**config.mk**
```make
export PLATFORM = asap7
export DESIGN_NAME = serial_rx
export DESIGN_NICKNAME = d
export VERILOG_FILES = /design/src/rtl/serial_pkg.sv /design/src/rtl/serial_rx_sync2.sv /design/src/rtl/serial_rx.sv
export SDC_FILE = /design/constraint.sdc
export NUM_CORES = 1
export LEC_CHECK = 0
export BUFFER_PORTS_ARGS = -buffer_cell BUFx4_ASAP7_75t_R
export CAP_MARGIN = 30
export CORE_MARGIN = 1.2
export CORE_UTILIZATION = 35
export CORNER = BC
export CTS_BUF_LIST = BUFx8_ASAP7_75t_R
export DETAILED_ROUTE_END_ITERATION = 10
export PLACE_DENSITY = 0.64
export SYNTH_ARGS = -nofsm -noshare
export SYNTH_HDL_FRONTEND = slang
export SYNTH_SLANG_ARGS = --single-unit
```
**constraint.sdc**
```tcl
# times in ps, capacitances in fF
create_clock -name clk -period 580 [get_ports clk]
set_clock_uncertainty 15 [all_clocks]
set_input_delay 29 -clock clk [delete_from_list [all_inputs] [get_ports clk]]
set_output_delay 29 -clock clk [all_outputs]
set_load 0.5 [all_outputs]
```
**src/rtl/serial_pkg.sv**
```systemverilog
// Shared constants and state encoding for the serial receiver.
package serial_pkg;

    localparam int unsigned CLKS_PER_BIT_DEF = 16;
    localparam int unsigned DATA_BITS_DEF    = 8;

    typedef enum logic [1:0] {
        StIdle  = 2'd0,
        StStart = 2'd1,
        StData  = 2'd2,
        StStop  = 2'd3
    } rx_state_e;

endpackage

```
**src/rtl/serial_rx_sync2.sv**
```systemverilog
// Two-flop synchronizer with asynchronous active-low reset to a chosen value.
module sync2 #(
    parameter logic RESET_VAL = 1'b1
) (
    input  logic clk,
    input  logic rst_n,
    input  logic d,
    output logic q
);

    logic meta_q;
    logic sync_q;

    always_ff @(posedge clk or negedge rst_n) begin
        if (!rst_n) begin
            meta_q <= RESET_VAL;
            sync_q <= RESET_VAL;
        end else begin
            meta_q <= d;
            sync_q <= meta_q;
        end
    end

    assign q = sync_q;

endmodule

```
**src/rtl/serial_rx.sv**
```systemverilog
// UART-style serial receiver: start-bit validation, centre sampling, stop-bit check.
module serial_rx
    import serial_pkg::*;
#(
    parameter int unsigned CLKS_PER_BIT = CLKS_PER_BIT_DEF,
    parameter int unsigned DATA_BITS    = DATA_BITS_DEF
) (
    input  logic                 clk,
    input  logic                 rst_n,
    input  logic                 in,
    output logic [DATA_BITS-1:0] data,
    output logic                 valid,
    output logic                 frame_err,
    output logic                 busy
);

    localparam int unsigned CW = $clog2(CLKS_PER_BIT) + 1;
    localparam int unsigned BW = $clog2(DATA_BITS);
    localparam logic [CW-1:0] HALF_LAST = CW'(CLKS_PER_BIT / 2 - 1);
    localparam logic [CW-1:0] BIT_LAST  = CW'(CLKS_PER_BIT - 1);
    localparam logic [BW-1:0] BITS_LAST = BW'(DATA_BITS - 1);

    logic rx_s;

    sync2 #(
        .RESET_VAL(1'b1)
    ) u_sync (
        .clk  (clk),
        .rst_n(rst_n),
        .d    (in),
        .q    (rx_s)
    );

    rx_state_e state_q, state_d;
    logic [CW-1:0]        cnt_q;
    logic [BW-1:0]        bit_q;
    logic [DATA_BITS-1:0] shift_q;
    logic [DATA_BITS-1:0] data_q;
    logic                 valid_q;
    logic                 frame_err_q;
    logic                 hold_q;

    logic cnt_clr;
    logic shift_en;
    logic load;
    logic err;

    always_ff @(posedge clk or negedge rst_n) begin
        if (!rst_n) begin
            state_q <= StIdle;
        end else begin
            state_q <= state_d;
        end
    end

    always_comb begin
        state_d  = state_q;
        cnt_clr  = 1'b0;
        shift_en = 1'b0;
        load     = 1'b0;
        err      = 1'b0;
        unique case (state_q)
            StIdle: begin
                cnt_clr = 1'b1;
                // After a frame error the line must go high before a new start counts.
                if (!rx_s && !hold_q) begin
                    state_d = StStart;
                end
            end
            StStart: begin
                if (cnt_q == HALF_LAST) begin
                    cnt_clr = 1'b1;
                    state_d = rx_s ? StIdle : StData;
                end
            end
            StData: begin
                if (cnt_q == BIT_LAST) begin
                    cnt_clr  = 1'b1;
                    shift_en = 1'b1;
                    if (bit_q == BITS_LAST) begin
                        state_d = StStop;
                    end
                end
            end
            StStop: begin
                if (cnt_q == BIT_LAST) begin
                    cnt_clr = 1'b1;
                    state_d = StIdle;
                    load    = rx_s;
                    err     = ~rx_s;
                end
            end
            default: state_d = StIdle;
        endcase
    end

    always_ff @(posedge clk or negedge rst_n) begin
        if (!rst_n) begin
            cnt_q <= '0;
            bit_q <= '0;
        end else begin
            cnt_q <= cnt_clr ? '0 : cnt_q + CW'(1);
            if (state_q == StIdle) begin
                bit_q <= '0;
            end else if (shift_en) begin
                bit_q <= bit_q + BW'(1);
            end
        end
    end

    always_ff @(posedge clk or negedge rst_n) begin
        if (!rst_n) begin
            shift_q     <= '0;
            data_q      <= '0;
            valid_q     <= 1'b0;
            frame_err_q <= 1'b0;
            hold_q      <= 1'b0;
        end else begin
            if (shift_en) begin
                shift_q[bit_q] <= rx_s;
            end
            if (load) begin
                data_q <= shift_q;
            end
            valid_q     <= load;
            frame_err_q <= err;
            if (err) begin
                hold_q <= 1'b1;
            end else if (rx_s) begin
                hold_q <= 1'b0;
            end
        end
    end

    assign data      = data_q;
    assign valid     = valid_q;
    assign frame_err = frame_err_q;
    assign busy      = (state_q != StIdle);

endmodule

```
### Yosys cells after proc, flatten, opt, wreduce, memory -nomap -nowiden

Cells that the tools add are included.
W data, S select, Z words.

| operators by class | value |
|---|---|
| reductions and logical operators | 10 |
| magnitude comparators | 2 |
| mux-type cells | 23 |
| bitwise operators | 1 |
| add/sub/neg operators | 2 |
| equal/unequal tests | 11 |

Operators with widths:

| operator | number |
|---|---|
| $mux W2 | 6 |
| $mux W1 | 10 |
| $ne A2 B2 Y1 const B | 5 |
| $bwmux W8 | 1 |
| $pmux W2 S4 | 1 |
| $mux W3 | 2 |
| $reduce_bool A2 Y1 | 3 |
| $add A5 B1 Y5 const B | 1 |
| $eq A5 B3 Y1 const B | 1 |
| $eq A5 B4 Y1 const B | 1 |
| $mux W5 | 1 |
| $reduce_and A5 Y1 | 1 |
| $eq A2 B2 Y1 const B | 2 |
| $lt A3 B4 Y1 const B | 1 |
| $add A3 B1 Y3 const B | 1 |
| $demux W1 S3 | 1 |
| $eq A3 B3 Y1 const B | 1 |
| $ge A3 B1 Y1 const B | 1 |
| $pmux W1 S3 | 1 |
| $eq A2 B1 Y1 const B | 1 |
| $logic_and A1 B1 Y1 | 2 |
| $logic_not A1 Y1 | 2 |
| $logic_not A2 Y1 | 1 |
| $reduce_or A2 Y1 | 1 |
| $not A1 Y1 | 1 |

| word-level totals | value |
|---|---|
| output and inout bits | 11 |
| input port bits | 3 |
| register bits after elaboration | 31 |
| logic and storage cells | 59 |

### Depth between registers and ports, before layout

Gate-level depths: netlist (run 1).

| depth | value |
|---|---|
| word-level depth | 5 |
| depth in mapped cells | 6 |

### Cells and area by module

From an unflattened synthesis (run 1), not the netlist that was laid out.

| second synthesis, totals | value |
|---|---|
| cells, all modules | 160 |
| area, all modules | 23.547 um2 |

Modules (own cells, without submodules):

| module | area an instance (um2) | times used | cells each |
|---|---|---|---|
| serial_rx | 22.599 | 1 | 155 |
| sync2 | 0.948 | 1 | 5 |

### Least setup slack after synthesis (run 1)

No wires, ideal clock.

| timing path | value |
|---|---|
| path type | flip-flop to flip-flop |
| start point | reg cnt_q[1] |
| end point | reg shift_q[6] |
| buffers on the path | 0 |
| data arrival time | 159.6 ps |
| slack | 390.4 ps |
| setup time | 15.1 ps |
| period minus slack after synthesis | 189.6 ps |
| cell stages (with the launch flop) | 5 |
| cell sequence | DFFASRHQNx1 -> OR4x1 -> OR5x1 -> OR3x1 -> AOI21x1 |

| between the ends | value |
|---|---|
| word-level cells in the longest chain between the ends | 3 |

RTL lines:

| element | line | RTL |
|---|---|---|
| start: declaration | serial_rx.sv:35 | `logic [CW-1:0] cnt_q;` |
| start signal: assignment | serial_rx.sv:102 | `cnt_q <= cnt_clr ? '0 : cnt_q + CW'(1);` |
| $eq A5 B4 Y1 | serial_rx.sv:77 | `if (cnt_q == BIT_LAST) begin` |
| $mux W1 | serial_rx.sv:77 |  |
| $mux W1 | serial_rx.sv:62 | `unique case (state_q)` |
| end signal: indexed assignment | serial_rx.sv:120 | `shift_q[bit_q] <= rx_s;` |
| end: declaration | serial_rx.sv:37 | `logic [DATA_BITS-1:0] shift_q;` |

Every way passes these cells.
A chain may end at the register's enable or synchronous reset.

### Final worst setup path (run 1)

| timing path | value |
|---|---|
| start point | reg state_q[0] |
| end point | reg shift_q[6] |

| between the ends | value |
|---|---|
| word-level cells in the longest chain between the ends | 2 |

RTL lines:

| element | line | RTL |
|---|---|---|
| start: declaration | serial_rx.sv:34 | `rx_state_e state_q, state_d;` |
| start signal: assignment | serial_rx.sv:50 | `state_q <= StIdle;` |
| start signal: assignment | serial_rx.sv:52 | `state_q <= state_d;` |
| $eq A2 B2 Y1 | serial_rx.sv:62 |  |
| $mux W1 | serial_rx.sv:62 |  |

Every way passes these cells.

==> results of run 1 <==
## worst max path at each step
| stage | start | endpoint | slack (ps) | depth (start not counted) |
|---|---|---|---|---|
| floorplan | cnt_q[1]$_DFF_PN0_ | shift_q[6]$_DFFE_PN0P_ | 390 | 4 |
| global placement | state_q[0]$_DFFE_PN0P_ | shift_q[6]$_DFFE_PN0P_ | 356 | 4 |
| detailed placement | state_q[0]$_DFFE_PN0P_ | shift_q[6]$_DFFE_PN0P_ | 355 | 4 |
| CTS | state_q[0]$_DFFE_PN0P_ | shift_q[6]$_DFFE_PN0P_ | 353 | 4 |
| global route | state_q[0]$_DFFE_PN0P_ | shift_q[6]$_DFFE_PN0P_ | 343 | 4 |
| finish | state_q[0]$_DFFE_PN0P_ | shift_q[6]$_DFFE_PN0P_ | 351 | 4 |
## cell usage in the layout, fill, tap and decap left out
master,instances
OR3x1,8
OR3x2,1
BUFx4,13
XOR2x2,1
INVx4,1
BUFx8,6
INVx2,1
OAI22x1,2
BUFx2,3
AOI22x1,1
AND4x1,1
DFFASRHQNx1,31
AO221x1,1
OR4x1,5
NAND2x1,8
OR2x2,2
NOR3x1,1
TIEHIx1,31
OA21x2,1
AOI21x1,14
AO21x1,3
AND2x2,12
INVx1,20
AND5x1,7
NOR2x1,1
AND2x4,2
AND3x1,10
OAI21x1,6
AO22x1,1
OR5x1,2
## power by group through the flow
| stage | logic [mW] | registers [mW] | clock network [mW] |
|---|---|---|---|
| finish | 0.0688 | 0.0986 | 0.0749 |
| global route | 0.0730 | 0.101 | 0.0783 |
| global placement | 0.0681 | 0.0993 | 0 |
| detailed placement | 0.0681 | 0.0998 | 0 |
| floorplan | 0.0733 | 0.0847 | 0 |
| CTS | 0.0689 | 0.0986 | 0.0757 |
## routing by layer
metal | GRT usage | vias to the layer above | wire (microns)
M1 | - | 574 | -
M2 | 0.104 | 825 | 153
M3 | 0.0824 | 51 | 173
M4 | 0.0179 | 14 | 24
M5 | 0.0117 | 0 | 6
M6 | 0 | 0 | 0
M7 | 0 | - | 0
## state kept, by name (all words and copies together), names as in the netlist
signal         count
shift_q            8
valid              1
hold_q             1
state_q            2
bit_q              3
u_sync.meta_q      1
u_sync.q           1
frame_err          1
data               8
cnt_q              5
## cells by family after synthesis
group	Yosys count	share of synthesized area
xor+xnor	1	0.00702
simple gates	60	0.254
flops	31	0.515
buf+inv	29	0.0728
compound gates	29	0.149
other cells	1	0.00192
## metrics by stage
| step | area [sq um] | util | instances |
|---|---|---|---|
| CTS | 27.8 | 0.444 | 254 |
| global route | 27.8 | 0.444 | 254 |
| detailed placement | 26.5 | 0.423 | 244 |
| global placement | 26.5 | 0.423 | 244 |
| floorplan | 24.1 | - | 181 |
| finish | 27.8 | 0.444 | 254 |
## what timing repair did
action,in CTS,in global routing
gates resized for setup,0,0
hold buffers,3,0
endpoints found under the hold margin,32,0
## layout make-up
type                       instances  area, sq um
clock buffer                       6         1.05
fill                             304         34.8
inverter                          21        0.962
tie                               31         1.36
sequential                        31         11.8
timing repair buffer              16         1.55
multi-input combinational         90         9.37
tap                               58         1.69
clock inverter                     1       0.0583
==> results_dict.tcl, run 1 <==
set metrics [dict create \
    drv_slew 0 \
    finalCriticalPeriod_ps 229 \
    relSlewSlack 0.708 \
    dieArea_sq_um 110 \
    track_usage 0.0440 \
    finalCritPeriodShare 0.395 \
    p_total_mw 0.242 \
    vias_per_cell 5.76 \
    switching_share 0.358 \
    cts_buffer_depth 2 \
    synth_area_leaders "DFFASRHQNx1 51%, AOI21x1 7.2%, AND2x2 4.6%, AND3x1 3.8%, INVx1 3.8%" \
    slowest_delay_ps 79 \
    timing.rr.start "state_q[0]$_DFFE_PN0P_" \
    avgSynthCellArea_sq_um 0.151 \
    max_slew.worst_pin.slew_ps 93.3 \
    critPathKind "flop to flop" \
    cp_cell_sequence "INVx1, OR5x1, OR3x1, AOI21x1" \
    yosysWarnings 1 \
    postRouteAntennaNets 0 \
    antenna_cells 0 \
    cts.sinks 31 \
    reg2reg_to "shift_q[6]$_DFFE_PN0P_" \
    peakVddDrop_mv 2.47 \
    fmax_ghz 4.36 \
    fp.dieW_microns 10.5 \
    grt_max_degree 32 \
    grt_remaining_overflow 0 \
    clk_pin_slew_ps 10 \
    syn-instance-count 151 \
    drt_wl_total_microns 358 \
    power_density_nw_per_um2 8720 \
    yosysUniqueCellTypes 29 \
    cp_top_family "flip-flops" \
    portBuffers 13 \
    outcome "finished, final reports clean" \
    arrival_ps 235 \
    die_h_microns 10.5 \
    root_buffer "BUFx8" \
    fin_nets 199 \
    area_growth_pct 21.7 \
    setup_viol 0 \
    p_comb_frac 0.284 \
    grt_pass1_vias 1326 \
    setup_slack_ps 351 \
    cp_num_buf_inv 1 \
    worst_ep_required_time_ps 586 \
    drv_cap 0 \
    vias 1464 \
    switching_power_mw 0.0866 \
    p_leak_nw 12.5 \
    netlist_top_cells_count "31 x DFFASRHQNx1, 20 x INVx1, 14 x AOI21x1" \
    synth_top_flop_cell "DFFASRHQNx1" \
    drt-wirelength-per-cell_microns 1.41 \
    clkLatencyLatePin_ps 36 \
    drt-initial-drc-count 46 \
    ys_ff_latch 31 \
    synth_top_area_frac 0.515 \
    clock_power_share 0.309 \
    dp_hpwl_microns 254 \
    worstPathMaxFanout 15 \
    htreeDepth 2 \
    hp-class "primary input to async pin" \
    io_pins 14 \
    cts_setup_buffers 0 \
    drc_errors 0 \
    ys_seq_area_frac 0.515 \
    start_util 0.365 \
    cts-buffers-inserted 5 \
    endpoint_kind "flop" \
    rows 29 \
    grt_pass1_wl_microns 638 \
    power_frac_seq 0.407 \
    reg2reg_setup_slack_ps 351 \
    setup-tns-final_ps 0 \
    place_ws_ps 355 \
    drive_above_1_share 0.219 \
    gp_congestion 0.499 \
    core_sq_um 62.6 \
    syn_area_sq_um 22.8 \
    synthArstFlopShare 1.00 \
    power.internal_mw 0.156 \
    dr.pass1.iters 4 \
    rsz0062_at_grt "false" \
    hold_ws_ps 0.194 \
    ff2ff_path_depth 4 \
    hold_viol 0 \
    cts_tree "built" \
    synth_most_common_cell "DFFASRHQNx1" \
    synth_top_cell_by_area "DFFASRHQNx1" \
    crit_path_start_kind "flop" \
    cp_slowest_cell "DFFASRHQNx1" \
]
No activity file was read; power rests on OpenSTA's default activity.
==> run 2, diff against run 1 <==
- clock period: 580 -> 240 ps (I/O delays scaled with it)
==> run 2 against run 1 <==
Cell area grew 1.5%. Combinational power grew to 3.0 times the previous value. Die area did not move. Final cell count rose by 2.0%. Core utilization rose by 0.65 points. Sequential share of layout area shrank 0.61 points. Global-route usage is 0.076 points lower. Count of clock-buffer cells in the layout did not move. Sequential power up 120%. First-iteration DRC count rose by 22%. Via count rose by 4.2%. Power rose by 150%. Highest routed layer unchanged.
==> results_dict.tcl, run 2 (synthesis results as in run 1) <==
set metrics [dict create \
    outcome "finished, final reports clean" \
    portBuffers 13 \
    ff2ff_path_depth 4 \
    drt_wl_total_microns 357 \
    io_pins 14 \
    cts_resized 0 \
    dieArea_sq_um 110 \
    drive_above_1_share 0.239 \
    clkLatencyLatePin_ps 35 \
    p_total_mw 0.601 \
    postRouteAntennaNets 0 \
    finalCriticalPeriod_ps 209 \
    cts.sinks 31 \
    worstPathMaxFanout 9 \
    cts-buffers-inserted 5 \
    max_slew.worst_pin.slew_ps 101 \
    grt_pass1_wl_microns 626 \
    start_util 0.365 \
    cts_setup_buffers 0 \
    fin_nets 204 \
    vias_per_cell 5.89 \
    relSlewSlack 0.685 \
    vias 1525 \
    hold_path_depth 4 \
    die_h_microns 10.5 \
    core_sq_um 62.6 \
    worst_ep_required_time_ps 246 \
    root_buffer "BUFx8" \
    final_area_sq_um 28.2 \
    arrival_ps 215 \
    rows 29 \
    grt_pass1_vias 1344 \
    htreeDepth 2 \
    post-route-util 0.451 \
    cts_tree "built" \
    antenna_cells 0 \
    rsz0062_at_grt "false" \
    grt_max_degree 32 \
    fmax_ghz 4.78 \
    track_usage 0.0432 \
    drv_cap 0 \
    final_cell_mix "31 x DFFASRHQNx1, 31 x TIEHIx1, 20 x INVx1" \
    endpoint_kind "flop" \
    setup-tns-final_ps 0 \
    hold_buffers 5 \
    hp-class "primary input to flop" \
    fp.dieW_microns 10.5 \
    clk_pin_slew_ps 10 \
    power_density_nw_per_um2 21300 \
    area_growth_pct 23.5 \
    dr.pass1.iters 3 \
    drv_slew 0 \
    setup_viol 0 \
    drt-initial-drc-count 56 \
    dp_hpwl_microns 263 \
    crit_path_start_kind "flop" \
    gp_congestion 0.499 \
    peakVddDrop_mv 4.22 \
    p_leak_nw 12.8 \
    drt-wirelength-per-cell_microns 1.38 \
    finalCritPeriodShare 0.871 \
    cts_buffer_depth 2 \
    drc_errors 0 \
    critPathKind "flop to flop" \
    placed_area_sq_um 26.7 \
    grt_remaining_overflow 0 \
    hold_viol 0 \
]
## run 2: final timing paths
kind	start	slack, ps	to
worst max register to register	cnt_q[0]$_DFF_PN0_	31	data[7]$_DFFE_PN0P_
min in group asynchronous	rst_n	5	cnt_q[3]$_DFF_PN0_
worst min register to register	u_sync.meta_q$_DFF_PN1_	17	u_sync.q$_DFF_PN1_
worst max-delay path	cnt_q[0]$_DFF_PN0_	31	data[7]$_DFFE_PN0P_
worst min-delay path	in	3	u_sync.meta_q$_DFF_PN1_
max in group asynchronous	rst_n	160	u_sync.q$_DFF_PN1_
## run 2: stage by stage
| step | std cells | hold WS [ps] | setup WS (ps) |
|---|---|---|---|
| finish | 259 | 2.60 | 30.9 |
| global route | 259 | 1.77 | 26.9 |
| CTS | 259 | 1.55 | 31.8 |
| detailed placement | 247 | 3.30 | 33.6 |
| global placement | 247 | 3.27 | 36.0 |
| floorplan | 181 | -28.8 | 50.4 |
## run 2: cell type report
type                       count  area [sq um]
clock buffer                   6          1.05
timing repair buffer          21          1.95
multi-input combinational     90          9.37
tie                           31          1.36
sequential                    31          11.8
fill                         325          34.4
tap                           58          1.69
inverter                      21         0.962
clock inverter                 1        0.0583
## run 2: power breakdown
part           switching [mW]  internal, mW
combinational           0.109        0.0979
sequential             0.0382         0.175
clock                  0.0667         0.114
## run 2: worst max-delay path: stages (launching register included)
cell	delay, ps
DFFASRHQNx1	58
OR3x2	36
OR4x1	49
AND2x2	26
AOI21x1	8
## run 2: layer usage
layer / track usage / wire length, microns / part of all wire
M2: 0.103 / 149 / 0.42
M3: 0.0804 / 172 / 0.48
M4: 0.0179 / 29 / 0.081
M5: 0.0102 / 5 / 0.014
M6: 0 / 0 / 0
M7: 0 / 0 / 0
==> run 3, diff against run 2 <==
- HOLD_SLACK_MARGIN: unset -> 8.0
==> run 3 against run 2 <==
Combinational power barely moved. Sequential share of layout area fell by 0.21 points. Final cell count rose by 0.77%. Worst setup slack got worse by 0.083 ps. Via count rose by 0.39%. Worst hold slack improved by 12 ps. Core utilization rose by 0.23 points. Critical path depth did not move. Routed wire length rose by 1.1%. Fmax barely moved. Largest power group unchanged.
==> results_dict.tcl, run 3 (synthesis results as in run 1) <==
set metrics [dict create \
    rows 29 \
    drv_slew 0 \
    cts_buffer_depth 2 \
    fmax_ghz 4.78 \
    drt-wirelength-per-cell_microns 1.38 \
    area_growth_pct 24.1 \
    ff2ff_path_depth 4 \
    drt-initial-drc-count 59 \
    drc_errors 0 \
    finalCriticalPeriod_ps 209 \
    cts-buffers-inserted 5 \
    setup_viol 0 \
    cts_resized 0 \
    clock_power_share 0.301 \
    peakVddDrop_mv 4.22 \
    drt_wl_total_microns 361 \
    switching_power_mw 0.215 \
    drive_above_1_share 0.246 \
    place_ws_ps 33.6 \
    clkLatencyLatePin_ps 35 \
    rsz0062_at_grt "false" \
    worst_ep_required_time_ps 246 \
    grt_max_degree 32 \
    hold_path_depth 5 \
    cts_tree "built" \
    slowest_delay_ps 58 \
    timing.rr.start "cnt_q[0]$_DFF_PN0_" \
    antenna_cells 0 \
    hold_ws_ps 14.4 \
    hold_start "in" \
    dr.pass1.iters 3 \
    portBuffers 13 \
    relSlewSlack 0.686 \
    dp_hpwl_microns 263 \
    critPathKind "flop to flop" \
    io_pins 14 \
    finalCritPeriodShare 0.872 \
    start_util 0.365 \
    power_frac_seq 0.354 \
    cp_cell_sequence "OR3x2, OR4x1, AND2x2, AOI21x1" \
    p_leak_nw 12.9 \
    use_m2 0.104 \
    gp_congestion 0.499 \
    fp.dieW_microns 10.5 \
    whs_endpoint "u_sync.meta_q$_DFF_PN1_" \
    core_sq_um 62.6 \
    power.internal_mw 0.387 \
    worstPathMaxFanout 9 \
    arrival_ps 215 \
    grt_pass1_vias 1372 \
    clk_pin_slew_ps 10 \
    grt_busiest_layer "M2" \
    setup-tns-final_ps 0 \
    reg2reg_setup_slack_ps 31 \
    gr-usage-m4 0.0179 \
    postRouteAntennaNets 0 \
    cts_setup_buffers 0 \
    power_density_nw_per_um2 21200 \
    vias 1531 \
    final_cell_mix "31 x DFFASRHQNx1, 31 x TIEHIx1, 20 x INVx1" \
    hp-class "primary input to flop" \
    use_m3 0.0827 \
    track_usage 0.0439 \
    dieArea_sq_um 110 \
    hold_viol 0 \
    vias_per_cell 5.87 \
    p_comb_frac 0.345 \
    die_h_microns 10.5 \
    p_total_mw 0.602 \
    grt_remaining_overflow 0 \
    outcome "finished, final reports clean" \
    hold_buffers 7 \
    cp_slowest_cell "DFFASRHQNx1" \
    cts.sinks 31 \
    endpoint_kind "flop" \
    crit_path_start_kind "flop" \
    reg2reg_to "data[7]$_DFFE_PN0P_" \
    grt_pass1_wl_microns 636 \
    htreeDepth 2 \
    max_slew.worst_pin.slew_ps 100 \
    switching_share 0.357 \
    fin_nets 206 \
    setup_slack_ps 30.8 \
    num-fill-cells 327 \
    root_buffer "BUFx8" \
    drv_cap 0 \
]
-- run 3: worst max path at each step --
stage,from,end,slack [ps],cells after the start
after floorplan,cnt_q[1]$_DFF_PN0_,shift_q[6]$_DFFE_PN0P_,50,4
after global placement,cnt_q[0]$_DFF_PN0_,data[5]$_DFFE_PN0P_,36,4
after detailed placement,cnt_q[0]$_DFF_PN0_,data[1]$_DFFE_PN0P_,34,4
after CTS,cnt_q[0]$_DFF_PN0_,data[1]$_DFFE_PN0P_,32,4
after global routing,cnt_q[0]$_DFF_PN0_,data[5]$_DFFE_PN0P_,27,4
final,cnt_q[0]$_DFF_PN0_,data[7]$_DFFE_PN0P_,31,4
-- run 3: critical path, delay by kind of cell, from the launching register on --
kind,cells,cell delay (ps)
simple gates,3,111
flops,1,58
compound gates,1,8
-- run 3: power groups by stage --
stage / combinational (mW) / sequential, mW / clock (mW)
after floorplan: 0.177 / 0.205 / 0
after global routing: 0.219 / 0.215 / 0.190
after detailed placement: 0.205 / 0.215 / 0
final: 0.208 / 0.213 / 0.181
after CTS: 0.208 / 0.213 / 0.183
after global placement: 0.205 / 0.215 / 0
-- run 3: metal layers --
metal	up-vias	share of wire	wire length, microns
M7	-	0	0
M5	0	0.014	5
M2	859	0.42	150
M6	0	0	0
M3	72	0.48	175
M1	588	-	-
M4	12	0.083	30
-- run 3: layout make-up --
type | instances | area (sq um) | share of cell area
Clock buffer | 6 | 1.05 | 0.0370
Clock inverter | 1 | 0.0583 | 0.00206
Inverter | 21 | 0.962 | 0.0340
Multi-Input combinational cell | 90 | 9.37 | 0.331
Sequential cell | 31 | 11.8 | 0.415
Tap cell | 58 | 1.69 | 0.0597
Tie cell | 31 | 1.36 | 0.0478
Timing Repair Buffer | 23 | 2.10 | 0.0741
-- run 3: metrics by stage --
step            util  std cells  area (sq um)
2_1_floorplan      -        181          24.1
3_3_place_gp   0.427        247          26.7
3_5_place_dp   0.427        247          26.7
4_1_cts        0.453        261          28.3
5_1_grt        0.453        261          28.3
6_report       0.453        261          28.3
